`config.mk`:
```
export PLATFORM = asap7
export DESIGN_NAME = disp_load_seq
export DESIGN_NICKNAME = d
export VERILOG_FILES = /design/src/rtl/disp_load_seq.sv
export SDC_FILE = /design/constraint.sdc
export NUM_CORES = 1
export LEC_CHECK = 0
export BUFFER_PORTS_ARGS = -buffer_cell BUFx4_ASAP7_75t_R
export CAP_MARGIN = 20
export CELL_PAD_IN_SITES_DETAIL_PLACEMENT = 1
export CELL_PAD_IN_SITES_GLOBAL_PLACEMENT = 1
export CORE_MARGIN = 0.75
export CORE_UTILIZATION = 41
export CORNER = WC
export DETAILED_ROUTE_END_ITERATION = 10
export PLACE_DENSITY = 0.89
export SYNTH_ARGS = -nofsm -noshare
export SYNTH_HDL_FRONTEND = slang
export SYNTH_SLANG_ARGS = --single-unit
```
`constraint.sdc`:
```
# times in ps, capacitances in fF
create_clock -name clk -period 730 [get_ports clk]
set_input_delay 182.5 -clock clk [delete_from_list [all_inputs] [get_ports clk]]
set_output_delay 182.5 -clock clk [all_outputs]
set_load 1 [all_outputs]
```
`src/rtl/disp_load_seq.sv`:
```
// Two-requester display loader: captures a 4-digit hex value plus decimal points
// and writes four active-low segment patterns into the display mux buffers.
// Optional leading-zero blanking is enabled by defining DISP_LZ_BLANK_EN.
module disp_load_seq (
  input  logic        clk,
  input  logic        reset,
  input  logic        req0,
  input  logic        req1,
  input  logic [15:0] val0,
  input  logic [15:0] val1,
  input  logic [3:0]  dp0,
  input  logic [3:0]  dp1,
  output logic        gnt0,
  output logic        gnt1,
  output logic        load,
  output logic [1:0]  bufdestino,
  output logic [7:0]  datai,
  output logic        busy,
  output logic        done
);

  typedef enum logic [1:0] {IDLE, WRITE, DONE} state_t;

  state_t      state, state_nxt;
  logic [1:0]  cnt, cnt_nxt;
  logic [15:0] cap_val;
  logic [3:0]  cap_dp;
  logic        last;
  logic        pick0, pick1;
  logic [3:0]  nib;
  logic        blank;
  logic [7:0]  pat;

  // Tie goes to whichever requester was not served last.
  always_comb begin
    pick0 = req0 && (!req1 || last);
    pick1 = req1 && !pick0;
  end

  always_comb begin
    state_nxt = state;
    cnt_nxt   = cnt;
    case (state)
      IDLE:  if (req0 || req1) begin
               state_nxt = WRITE;
               cnt_nxt   = 2'd0;
             end
      WRITE: begin
               cnt_nxt = cnt + 2'd1;
               if (cnt == 2'd3) state_nxt = DONE;
             end
      DONE:  state_nxt = IDLE;
      default: state_nxt = IDLE;
    endcase
  end

  always_ff @(posedge clk) begin
    if (reset) begin
      state   <= IDLE;
      cnt     <= 2'd0;
      cap_val <= 16'd0;
      cap_dp  <= 4'd0;
      last    <= 1'b1;
      gnt0    <= 1'b0;
      gnt1    <= 1'b0;
    end else begin
      state <= state_nxt;
      cnt   <= cnt_nxt;
      gnt0  <= (state == IDLE) && pick0;
      gnt1  <= (state == IDLE) && pick1;
      if (state == IDLE && (pick0 || pick1)) begin
        cap_val <= pick0 ? val0 : val1;
        cap_dp  <= pick0 ? dp0  : dp1;
        last    <= pick1;
      end
    end
  end

  assign nib = cap_val[{cnt, 2'b00} +: 4];

`ifdef DISP_LZ_BLANK_EN
  always_comb begin
    case (cnt)
      2'd3:    blank = (cap_val[15:12] == 4'd0);
      2'd2:    blank = (cap_val[15:8]  == 8'd0);
      2'd1:    blank = (cap_val[15:4]  == 12'd0);
      default: blank = 1'b0;
    endcase
  end
`else
  assign blank = 1'b0;
`endif

  // Patterns carry bit0 = 1 (dp off); XOR with the dp enable lights it.
  always_comb begin
    case (nib)
      4'h0: pat = 8'h03;  4'h1: pat = 8'h9F;
      4'h2: pat = 8'h25;  4'h3: pat = 8'h0D;
      4'h4: pat = 8'h99;  4'h5: pat = 8'h49;
      4'h6: pat = 8'h41;  4'h7: pat = 8'h1F;
      4'h8: pat = 8'h01;  4'h9: pat = 8'h09;
      4'hA: pat = 8'h11;  4'hB: pat = 8'hC1;
      4'hC: pat = 8'h63;  4'hD: pat = 8'h85;
      4'hE: pat = 8'h61;  default: pat = 8'h71;
    endcase
    if (blank) pat = 8'hFF;
  end

  always_comb begin
    load       = (state == WRITE);
    busy       = (state != IDLE);
    done       = (state == DONE);
    bufdestino = load ? cnt : 2'd0;
    datai      = load ? (pat ^ {7'd0, cap_dp[cnt]}) : 8'd0;
  end

endmodule

```
==> impl_metrics.env, run 1 <==
export IMPL_syn_avg_cell_area_um2=0.1211
export IMPL_fin_crit_sh_pct=96.35
export IMPL_cp_arrival_ps=521
export IMPL_ys_ff_latch=27
export IMPL_cts_hold_buf=0
export IMPL_grt_pass1_wl_um=930
export IMPL_drtAntennaViolNets=0
export IMPL_die_x_um=9.988
export IMPL_drive_gt1_share_pct=56.93
export IMPL_fmax_mhz=1422
export IMPL_drv_cap=0
export IMPL_firstDrtPassIters=3
export IMPL_drtIter0Drc=62
export IMPL_placed_area_um2=34.38
export IMPL_power_leakage_nw=431.7
export IMPL_grt_max_degree=30
export IMPL_status="completed"
export IMPL_coreArea_um2=70.96
export IMPL_grt_pass1_vias=2197
export IMPL_skew_ps=6.762
export IMPL_area_growth_pct=18.41
export IMPL_yosysTopAreaCell="DFFHQNx1"
export IMPL_ir_worst_vdd_mv=0.8531
export IMPL_rr_worst_depth=5
export IMPL_seq_area_frac_synth_pct=26.65
export IMPL_synth_most_common_cell="AND2x2"
export IMPL_place_gp_congestion=0.5470
export IMPL_pwr_share_seq_pct=43.0
export IMPL_setup_viol=0
export IMPL_overflow=0
export IMPL_yosysWarnings=1
export IMPL_routed_wl_um=550
export IMPL_drc_errors=0
export IMPL_dpl_hpwl_um=451.2
export IMPL_start_util_pct=41.63
export IMPL_power_switching_mw=0.02996
export IMPL_h_tree_depth=1
export IMPL_cts_clk_slew_worst_paths_ps=68
export IMPL_p_clk_share_pct=14.7
export IMPL_cp_required_ps=548
export IMPL_synth_cell_types=28
export IMPL_rsz0062_at_grt="false"
export IMPL_vias=2156
export IMPL_power_frac_comb_pct=42.3
export IMPL_async_flop_share_pct=0
export IMPL_vias_per_cell=6.417
export IMPL_worst_hold_path_num_cells=2
export IMPL_n_antenna_cell=0
export IMPL_postLayoutCellArea_um2=34.98
export IMPL_slew_viol_final=0
export IMPL_worst_path_max_fanout=10
export IMPL_r2r_end="cap_val[3]$_SDFFE_PP0P_"
export IMPL_critPathKind="reg2out"
export IMPL_utilization_pct=49.29
export IMPL_swShare_pct=30.81
export IMPL_synth_top_area_share_pct=26.65
export IMPL_finalNonFillerCells=336
export IMPL_cp_start_kind="flip-flop"
export IMPL_hold_path_end="state[0]$_SDFFE_PP0P_"
export IMPL_cts_sinks=27
export IMPL_dpl_cell_count=329
export IMPL_crit_path_end_kind="output pin"
export IMPL_fin_tns_setup_ps=0
export IMPL_nets=319
export IMPL_hold_violations=0
export IMPL_syn_inst=244
export IMPL_ios=59
export IMPL_avgRoutedWirePerCell_um=1.637
export IMPL_die_h_um=9.988
export IMPL_min_from="reset"
export IMPL_cts_root_buf="BUFx2"
export IMPL_synth_nets=288
export IMPL_period_minus_slack_ps=703.4
export IMPL_rr_startpoint="state[1]$_SDFFE_PP0P_"
export IMPL_grt_usage_pct=7.050
export IMPL_clkLatencyLatePin_ps=76
export IMPL_worst_slew_pin_slew_ps=212.7
export IMPL_cts_tree="built"
export IMPL_row_count=31
export IMPL_numCtsBuffers=3
export IMPL_intPower_mw=0.06685
export IMPL_cts_path_max_buffers=2
export IMPL_rrSetupSlack_ps=298
export IMPL_slew_headroom_pct=33.54
export IMPL_dieArea_um2=99.76
export IMPL_hp_class="in2reg"
export IMPL_ys_flop_type="DFFHQNx1"
export IMPL_io_buffers=58
export IMPL_synth_commonest_cells="36 x AND2x2, 32 x BUFx2, 30 x OA211x2"
export IMPL_synth_area_um2=29.54
export IMPL_cellPowerDensity_nw_per_um2=2780
export IMPL_synthTopCellsByArea="DFFHQNx1 27%, OA211x2 12%, AND2x2 11%"
==> cell type report <==
cell class	count	area (µm²)
clock buffers	4	0.2916
fillers	491	35.98
inverters	13	0.6415
multi-input cells	168	18.11
flip-flops and latches	27	7.902
well taps	62	1.808
repair buffers	62	6.226
==> worst max-delay path, cell delays in order, from the launching register on <==
cell and delay (ps):
DFFHQNx2 126, BUFx2 49, AND2x2 36, AO211x2 48, AND2x4 43, AO221x1 46
OA211x2 55, BUFx4 41
==> layout by cell type (no fill, tap or decap), types with 4 or more instances in the layout <==
cell type,synthesis,layout
AOI21x1,4,4
DFFHQNx1,27,25
OA211x2,30,30
OA21x2,4,4
AND2x2,36,35
AO211x2,7,7
OA31x2,4,4
BUFx2,32,7
BUFx4,0,58
NAND2x1,26,26
AO21x1,25,25
AND3x1,11,11
INVx1,11,11
==> registers in the layout, summed over array words and instances (netlist names) <==
name	count
cap_dp	4
cap_val	16
cnt	2
gnt0	1
gnt1	1
last	1
state	2
==> routing by layer <==
metal	vias up	global-route usage, %	wire length [µm]
M1	899	-	-
M6	0	0	0
M5	0	3.605	30
M3	98	13.54	255
M2	1131	15.73	231
M4	28	1.563	33
M7	-	0	0
==> timing repair <==
action / CTS / global route
gates resized for setup: 2 / 1
pin swaps: 0 / 0
cloned: 0 / 0
setup buffers: 2 / 1
endpoints found under the setup margin: 5 / 1
hold endpoints to repair: 0 / 0
==> how the worst max path moves through the flow <==
| stage | slack, ps | end | cells after the start | from |
|---|---|---|---|---|
| 2_1_floorplan | 150 | datai[4] | 7 | cnt[0]$_SDFFE_PP0P_ |
| 3_3_place_gp | 75 | datai[4] | 6 | cnt[0]$_SDFFE_PP0P_ |
| 3_5_place_dp | 66 | datai[4] | 6 | cnt[0]$_SDFFE_PP0P_ |
| 4_1_cts | 21 | datai[4] | 6 | cnt[0]$_SDFFE_PP0P_ |
| 5_1_grt | 9 | datai[4] | 7 | cnt[0]$_SDFFE_PP0P_ |
| 6_report | 27 | datai[4] | 7 | cnt[0]$_SDFFE_PP0P_ |
==> cells by family after synthesis <==
family / Yosys count / share of synthesized area [%]
and+or+nand+nor: 87 / 26.75
AOI/OAI and AO/OA: 81 / 34.35
buffers and inverters: 49 / 12.24
DFF: 27 / 26.65
==> per-stage QoR <==
step	power, mW	worst slack (ps)	hold WS (ps)
2_1_floorplan	0.07718	149.9	121.3
3_3_place_gp	0.08347	75.16	125.5
3_5_place_dp	0.08403	65.64	125.4
4_1_cts	0.09736	20.62	114.6
5_1_grt	0.1011	9.340	115.4
6_report	0.09723	26.64	120.4
==> power by group through the flow <==
stage | registers [mW] | clock network, mW | logic, mW
detailed placement | 0.0434 | 0 | 0.0407
CTS | 0.0419 | 0.0144 | 0.0411
finish | 0.0418 | 0.0143 | 0.0412
global placement | 0.0433 | 0 | 0.0401
global route | 0.0421 | 0.0154 | 0.0436
floorplan | 0.0424 | 0 | 0.0347
No activity file was read; power rests on OpenSTA's default activity.
==> inputs of run 2 (changes only) <==
--- a/config.mk
+++ b/config.mk
@@ -10,10 +10,10 @@
 export CELL_PAD_IN_SITES_DETAIL_PLACEMENT = 1
 export CELL_PAD_IN_SITES_GLOBAL_PLACEMENT = 1
 export CORE_MARGIN = 0.75
-export CORE_UTILIZATION = 41
+export CORE_UTILIZATION = 45
 export CORNER = WC
 export DETAILED_ROUTE_END_ITERATION = 10
-export PLACE_DENSITY = 0.89
+export PLACE_DENSITY = 0.95
 export SYNTH_ARGS = -nofsm -noshare
 export SYNTH_HDL_FRONTEND = slang
 export SYNTH_SLANG_ARGS = --single-unit
==> constraint.sdc (replaced) <==
# times in ps, capacitances in fF
create_clock -name clk -period 850 [get_ports clk]
set_input_delay 212.5 -clock clk [delete_from_list [all_inputs] [get_ports clk]]
set_output_delay 212.5 -clock clk [all_outputs]
set_load 1 [all_outputs]
==> run 2 against run 1 <==
  * Sequential share of layout area up 0.19 points
  * Power shrank 14%
  * Global-route usage up 0.92 points
  * Critical path depth fell by 1
  * Largest power group unchanged
  * Combinational power shrank 15%
  * Count of clock-buffer cells in the layout did not move
  * Worst hold slack gained 3.1 ps
  * Largest cell class unchanged
  * Flip-flop and latch count unchanged
==> impl_metrics.env, run 2 (synthesis results as in run 1) <==
export IMPL_cts_sinks=27
export IMPL_skew_ps=7.971
export IMPL_hold_violations=0
export IMPL_worst_path_max_fanout=15
export IMPL_nFillCells=466
export IMPL_grt_pass1_wl_um=960
export IMPL_die_h_um=9.601
export IMPL_layout_common_cells="58 x BUFx4, 36 x AND2x2, 30 x OA211x2, 27 x DFFHQNx1, 26 x NAND2x1"
export IMPL_n_antenna_cell=0
export IMPL_regMostFlops="cap_val"
export IMPL_worst_slew_pin_slew_ps=214.5
export IMPL_cts_path_max_buffers=2
export IMPL_h_tree_depth=1
export IMPL_cts_resized_gates=0
export IMPL_dieArea_um2=92.18
export IMPL_rsz0062_at_grt="false"
export IMPL_cts_clk_slew_worst_paths_ps=66
export IMPL_coreArea_um2=63.00
export IMPL_critPathKind="reg2out"
export IMPL_final_setup_worst_slack_ps=61.19
export IMPL_power_switching_mw=0.02567
export IMPL_rrSetupSlack_ps=420
export IMPL_rr_worst_depth=5
export IMPL_largest_register_ffs=16
export IMPL_slew_viol_final=0
export IMPL_place_gp_congestion=0.5397
export IMPL_power_frac_comb_pct=42.0
export IMPL_dpl_hpwl_um=467.4
export IMPL_row_count=29
export IMPL_cp_required_ps=638
export IMPL_grt_pass1_vias=2180
export IMPL_drtIter0Drc=36
export IMPL_ir_worst_vdd_mv=0.6866
export IMPL_grt_usage_pct=7.969
export IMPL_pwr_share_seq_pct=43.4
export IMPL_min_from="cap_val[6]$_SDFFE_PP0P_"
export IMPL_cts_root_buf="BUFx2"
export IMPL_cts_tree="built"
export IMPL_p_clk_share_pct=14.6
export IMPL_firstDrtPassIters=3
export IMPL_vias_per_cell=6.511
export IMPL_area_growth_pct=16.98
export IMPL_rr_startpoint="state[1]$_SDFFE_PP0P_"
export IMPL_status="completed"
export IMPL_drv_cap=0
export IMPL_cts_setup_buffers=0
export IMPL_fin_crit_sh_pct=92.80
export IMPL_grt_max_degree=31
export IMPL_slew_headroom_pct=32.96
export IMPL_numCtsBuffers=3
export IMPL_cts_hold_buf=0
export IMPL_period_minus_slack_ps=788.8
export IMPL_fin_tns_setup_ps=0
export IMPL_cellPowerDensity_nw_per_um2=2407
export IMPL_overflow=0
export IMPL_drc_errors=0
export IMPL_start_util_pct=46.89
export IMPL_cp_start_kind="flip-flop"
export IMPL_power_leakage_nw=425.9
export IMPL_clkLatencyLatePin_ps=76
export IMPL_swShare_pct=30.86
export IMPL_hp_class="reg2reg"
export IMPL_fmax_mhz=1268
export IMPL_utilization_pct=54.85
export IMPL_nets=316
export IMPL_intPower_mw=0.05708
export IMPL_drive_gt1_share_pct=55.72
export IMPL_routed_wl_um=558
export IMPL_final_common_cell="BUFx4"
export IMPL_setup_viol=0
export IMPL_r2r_end="cap_val[3]$_SDFFE_PP0P_"
export IMPL_crit_path_end_kind="output pin"
export IMPL_avgRoutedWirePerCell_um=1.696
export IMPL_worst_hold_path_num_cells=2
export IMPL_drtAntennaViolNets=0
export IMPL_reg_top3="cap_val x16, cap_dp x4"
export IMPL_place_ws_ps=154.5
export IMPL_vias=2142
export IMPL_die_x_um=9.601
export IMPL_hold_path_end="cap_val[6]$_SDFFE_PP0P_"
export IMPL_ios=59
export IMPL_cp_arrival_ps=576
export IMPL_io_buffers=58
-- run 2: critical path, stage by stage (launching register included) --
cell	delay (ps)
DFFHQNx1	159
INVx3	71
AO211x2	57
OA211x2	68
AO221x1	48
OA211x2	55
BUFx4	41
-- run 2: area by class of cell --
| type | count | area (µm²) | share of cell area (%) |
|---|---|---|---|
| multi-input cells | 168 | 18.05 | 52.24 |
| repair buffers | 59 | 6.007 | 17.38 |
| clock buffers | 4 | 0.2916 | 0.8439 |
| well taps | 58 | 1.691 | 4.895 |
| flip-flops and latches | 27 | 7.873 | 22.78 |
| inverters | 13 | 0.6415 | 1.857 |
-- run 2: how the worst max path moves through the flow --
stage | startpoint | endpoint | slack, ps | cells after the start
detailed placement | cnt[0]$_SDFFE_PP0P_ | datai[4] | 155 | 6
global route | cnt[0]$_SDFFE_PP0P_ | datai[4] | 36 | 6
finish | cnt[0]$_SDFFE_PP0P_ | datai[4] | 61 | 6
floorplan | cnt[0]$_SDFFE_PP0P_ | datai[4] | 240 | 7
CTS | cnt[0]$_SDFFE_PP0P_ | datai[4] | 58 | 6
global placement | cnt[0]$_SDFFE_PP0P_ | datai[4] | 167 | 6
-- run 2: layer usage --
layer	up-vias	wire length [µm]	track usage [%]	part of all wire (%)
M3	105	276	16.52	49
M5	0	24	2.530	4.3
M2	1113	223	17.13	40
M7	-	0	0	0
M1	893	-	-	-
M6	0	0	0	0
M4	31	35	2.376	6.3
-- run 2: power groups by stage --
stage,clock network (mW),registers [mW],logic (mW)
finish,0.0122,0.0361,0.0349
detailed placement,0,0.0373,0.0350
floorplan,0,0.0364,0.0299
global route,0.0130,0.0364,0.0369
global placement,0,0.0372,0.0344
CTS,0.0121,0.0361,0.0351
-- run 2: stage by stage --
step,hold slack (ps),area [µm²],instances,power (mW)
CTS,123.9,34.55,329,0.08331
global placement,124.9,34.26,325,0.07161
floorplan,121.3,29.54,244,0.06633
global route,125.0,34.55,329,0.08627
finish,123.4,34.55,329,0.08317
detailed placement,125.3,34.26,325,0.07230
==> inputs of run 3 (changes only) <==
--- a/config.mk
+++ b/config.mk
@@ -10,10 +10,10 @@
 export CELL_PAD_IN_SITES_DETAIL_PLACEMENT = 1
 export CELL_PAD_IN_SITES_GLOBAL_PLACEMENT = 1
 export CORE_MARGIN = 0.75
-export CORE_UTILIZATION = 45
+export CORE_UTILIZATION = 41
 export CORNER = WC
 export DETAILED_ROUTE_END_ITERATION = 10
-export PLACE_DENSITY = 0.95
+export PLACE_DENSITY = 0.89
 export SYNTH_ARGS = -nofsm -noshare
 export SYNTH_HDL_FRONTEND = slang
 export SYNTH_SLANG_ARGS = --single-unit
==> constraint.sdc (replaced) <==
# times in ps, capacitances in fF
create_clock -name clk -period 845 [get_ports clk]
set_input_delay 211.25 -clock clk [delete_from_list [all_inputs] [get_ports clk]]
set_output_delay 211.25 -clock clk [all_outputs]
set_load 1 [all_outputs]
==> run 3 against run 2 <==
  * Register-to-register slack about the same
  * Clock skew down 1.2 ps
  * Via count down 3.0%
  * Flip-flop and latch count unchanged
  * Power rose by 0.18%
  * Non-clock buffer count unchanged
  * Critical path type unchanged
  * Utilization shrank 6.0 points
==> impl_metrics.env, run 3 (synthesis results as in run 1) <==
export IMPL_final_setup_worst_slack_ps=57.24
export IMPL_crit_path_end_kind="output pin"
export IMPL_clkLatencyLatePin_ps=74
export IMPL_slowest_stage="DFFHQNx1"
export IMPL_period_minus_slack_ps=787.8
export IMPL_die_h_um=9.988
export IMPL_fin_tns_setup_ps=0
export IMPL_rr_worst_depth=5
export IMPL_regMostFlops="cap_val"
export IMPL_vias_per_cell=6.240
export IMPL_power_leakage_nw=425.9
export IMPL_dieArea_um2=99.76
export IMPL_worst_slew_pin_slew_ps=217.2
export IMPL_vias=2078
export IMPL_drtIter0Drc=66
export IMPL_final_common_cell="BUFx4"
export IMPL_cp_num_buf_inv=2
export IMPL_slew_headroom_pct=32.12
export IMPL_grt_pass1_vias=2212
export IMPL_cts_clk_slew_worst_paths_ps=67
export IMPL_fin_crit_sh_pct=93.23
export IMPL_dpl_hpwl_um=453.8
export IMPL_nFillCells=482
export IMPL_cp_start_kind="flip-flop"
export IMPL_worst_path_max_fanout=15
export IMPL_reg_top3="cap_val x16, cap_dp x4"
export IMPL_use_m2_pct=15.76
export IMPL_slew_viol_final=0
export IMPL_total_power_mw=0.08333
export IMPL_grt_max_degree=30
export IMPL_utilization_pct=48.86
export IMPL_layout_common_cells="58 x BUFx4, 36 x AND2x2, 30 x OA211x2, 27 x DFFHQNx1, 26 x NAND2x1"
export IMPL_drc_errors=0
export IMPL_rr_startpoint="state[1]$_SDFFE_PP0P_"
export IMPL_cts_path_max_buffers=2
export IMPL_grt_use_m4_pct=1.769
export IMPL_cp_cell_sequence="INVx3, AO211x2, OA211x2, AO221x1, OA211x2, BUFx4"
export IMPL_largest_register_ffs=16
export IMPL_rsz0062_at_grt="false"
export IMPL_cts_sinks=27
export IMPL_hp_class="reg2reg"
export IMPL_cp_arrival_ps=577
export IMPL_regArea_um2=7.873
export IMPL_worst_path_most_repeated_cell="OA211x2"
export IMPL_die_x_um=9.988
export IMPL_drive_gt1_share_pct=55.72
export IMPL_cpPeakStageDelay_ps=161
export IMPL_nets=316
export IMPL_setup_viol=0
export IMPL_area_growth_pct=17.37
export IMPL_critPathKind="reg2out"
export IMPL_n_antenna_cell=0
export IMPL_overflow=0
export IMPL_coreArea_um2=70.96
export IMPL_multi_input_area_um2=18.05
export IMPL_h_tree_depth=1
export IMPL_cts_setup_buffers=0
export IMPL_rrSetupSlack_ps=419
export IMPL_grt_pass1_wl_um=934
export IMPL_r2r_end="cap_val[11]$_SDFFE_PP0P_"
export IMPL_numCtsBuffers=3
export IMPL_cp_required_ps=634
export IMPL_crit_end="datai[4]"
export IMPL_firstDrtPassIters=4
export IMPL_ios=59
export IMPL_status="completed"
export IMPL_worst_path_stages=6
export IMPL_place_gp_congestion=0.5510
export IMPL_skew_ps=6.741
export IMPL_fmax_mhz=1269
export IMPL_row_count=31
export IMPL_cts_resized_gates=0
export IMPL_hold_violations=0
export IMPL_cts_root_buf="BUFx2"
export IMPL_globalRoute_busiestLayer="M2"
export IMPL_routed_wl_um=546
export IMPL_io_buffers=58
export IMPL_m3_usage_pct=14.07
export IMPL_drtAntennaViolNets=0
export IMPL_cts_tree="built"
export IMPL_place_ws_ps=149.9
export IMPL_crit_start="cnt[0]$_SDFFE_PP0P_"
export IMPL_drv_cap=0
export IMPL_grt_usage_pct=7.064
export IMPL_cp_top_family="compound AO/OA/AOI/OAI gates"
export IMPL_avgRoutedWirePerCell_um=1.640
export IMPL_start_util_pct=41.63
export IMPL_cts_hold_buf=0
export IMPL_ir_worst_vdd_mv=0.7475
export IMPL_cellPowerDensity_nw_per_um2=2403
export IMPL_holdWs_ps=123.8
run 3: cell counts in the layout (fill, tap and decap cells not counted):
No cell type changed its count.
run 3: worst reg2reg max path, stage delays in order, from the launching register on:
cell      delay, ps
DFFHQNx1        116
AND2x2           57
OAI21x1          65
BUFx3            88
NAND2x1          38
OA211x2          43
run 3: report_power, final:
part           switching [mW]  total [mW]  internal [mW]
clock                 0.00830      0.0121        0.00377
combinational          0.0144      0.0350         0.0203
sequential            0.00282      0.0362         0.0334
total                  0.0255      0.0833         0.0574
run 3: per-stage QoR:
step / cell area (µm²) / instances
2_1_floorplan: 29.54 / 244
3_3_place_gp: 34.38 / 329
3_5_place_dp: 34.38 / 329
4_1_cts: 34.67 / 333
5_1_grt: 34.67 / 333
6_report: 34.67 / 333
run 3: layout make-up:
class | instances | share of cell area (%)
Tap cell | 62 | 5.214
Timing Repair Buffer | 59 | 17.33
Clock buffer | 4 | 0.8410
Multi-Input combinational cell | 168 | 52.06
Sequential cell | 27 | 22.71
Inverter | 13 | 1.850
run 3: layer usage:
metal | routed length [µm] | part of all wire (%)
M7 | 0 | 0
M4 | 34 | 6.2
M2 | 224 | 41
M3 | 261 | 48
M5 | 26 | 4.8
M6 | 0 | 0
run 3: worst min-delay path by stage:
stage                                    end  depth (start not counted)                startpoint  slack, ps
floorplan              state[1]$_SDFFE_PP0P_                          3       cnt[1]$_SDFFE_PP0P_        121
global placement    cap_val[11]$_SDFFE_PP0P_                          2  cap_val[11]$_SDFFE_PP0P_        125
detailed placement   cap_val[6]$_SDFFE_PP0P_                          2   cap_val[6]$_SDFFE_PP0P_        124
CTS                  cap_val[6]$_SDFFE_PP0P_                          2   cap_val[6]$_SDFFE_PP0P_        124
global route         cap_val[9]$_SDFFE_PP0P_                          2   cap_val[9]$_SDFFE_PP0P_        127
finish              cap_val[11]$_SDFFE_PP0P_                          2  cap_val[11]$_SDFFE_PP0P_        124
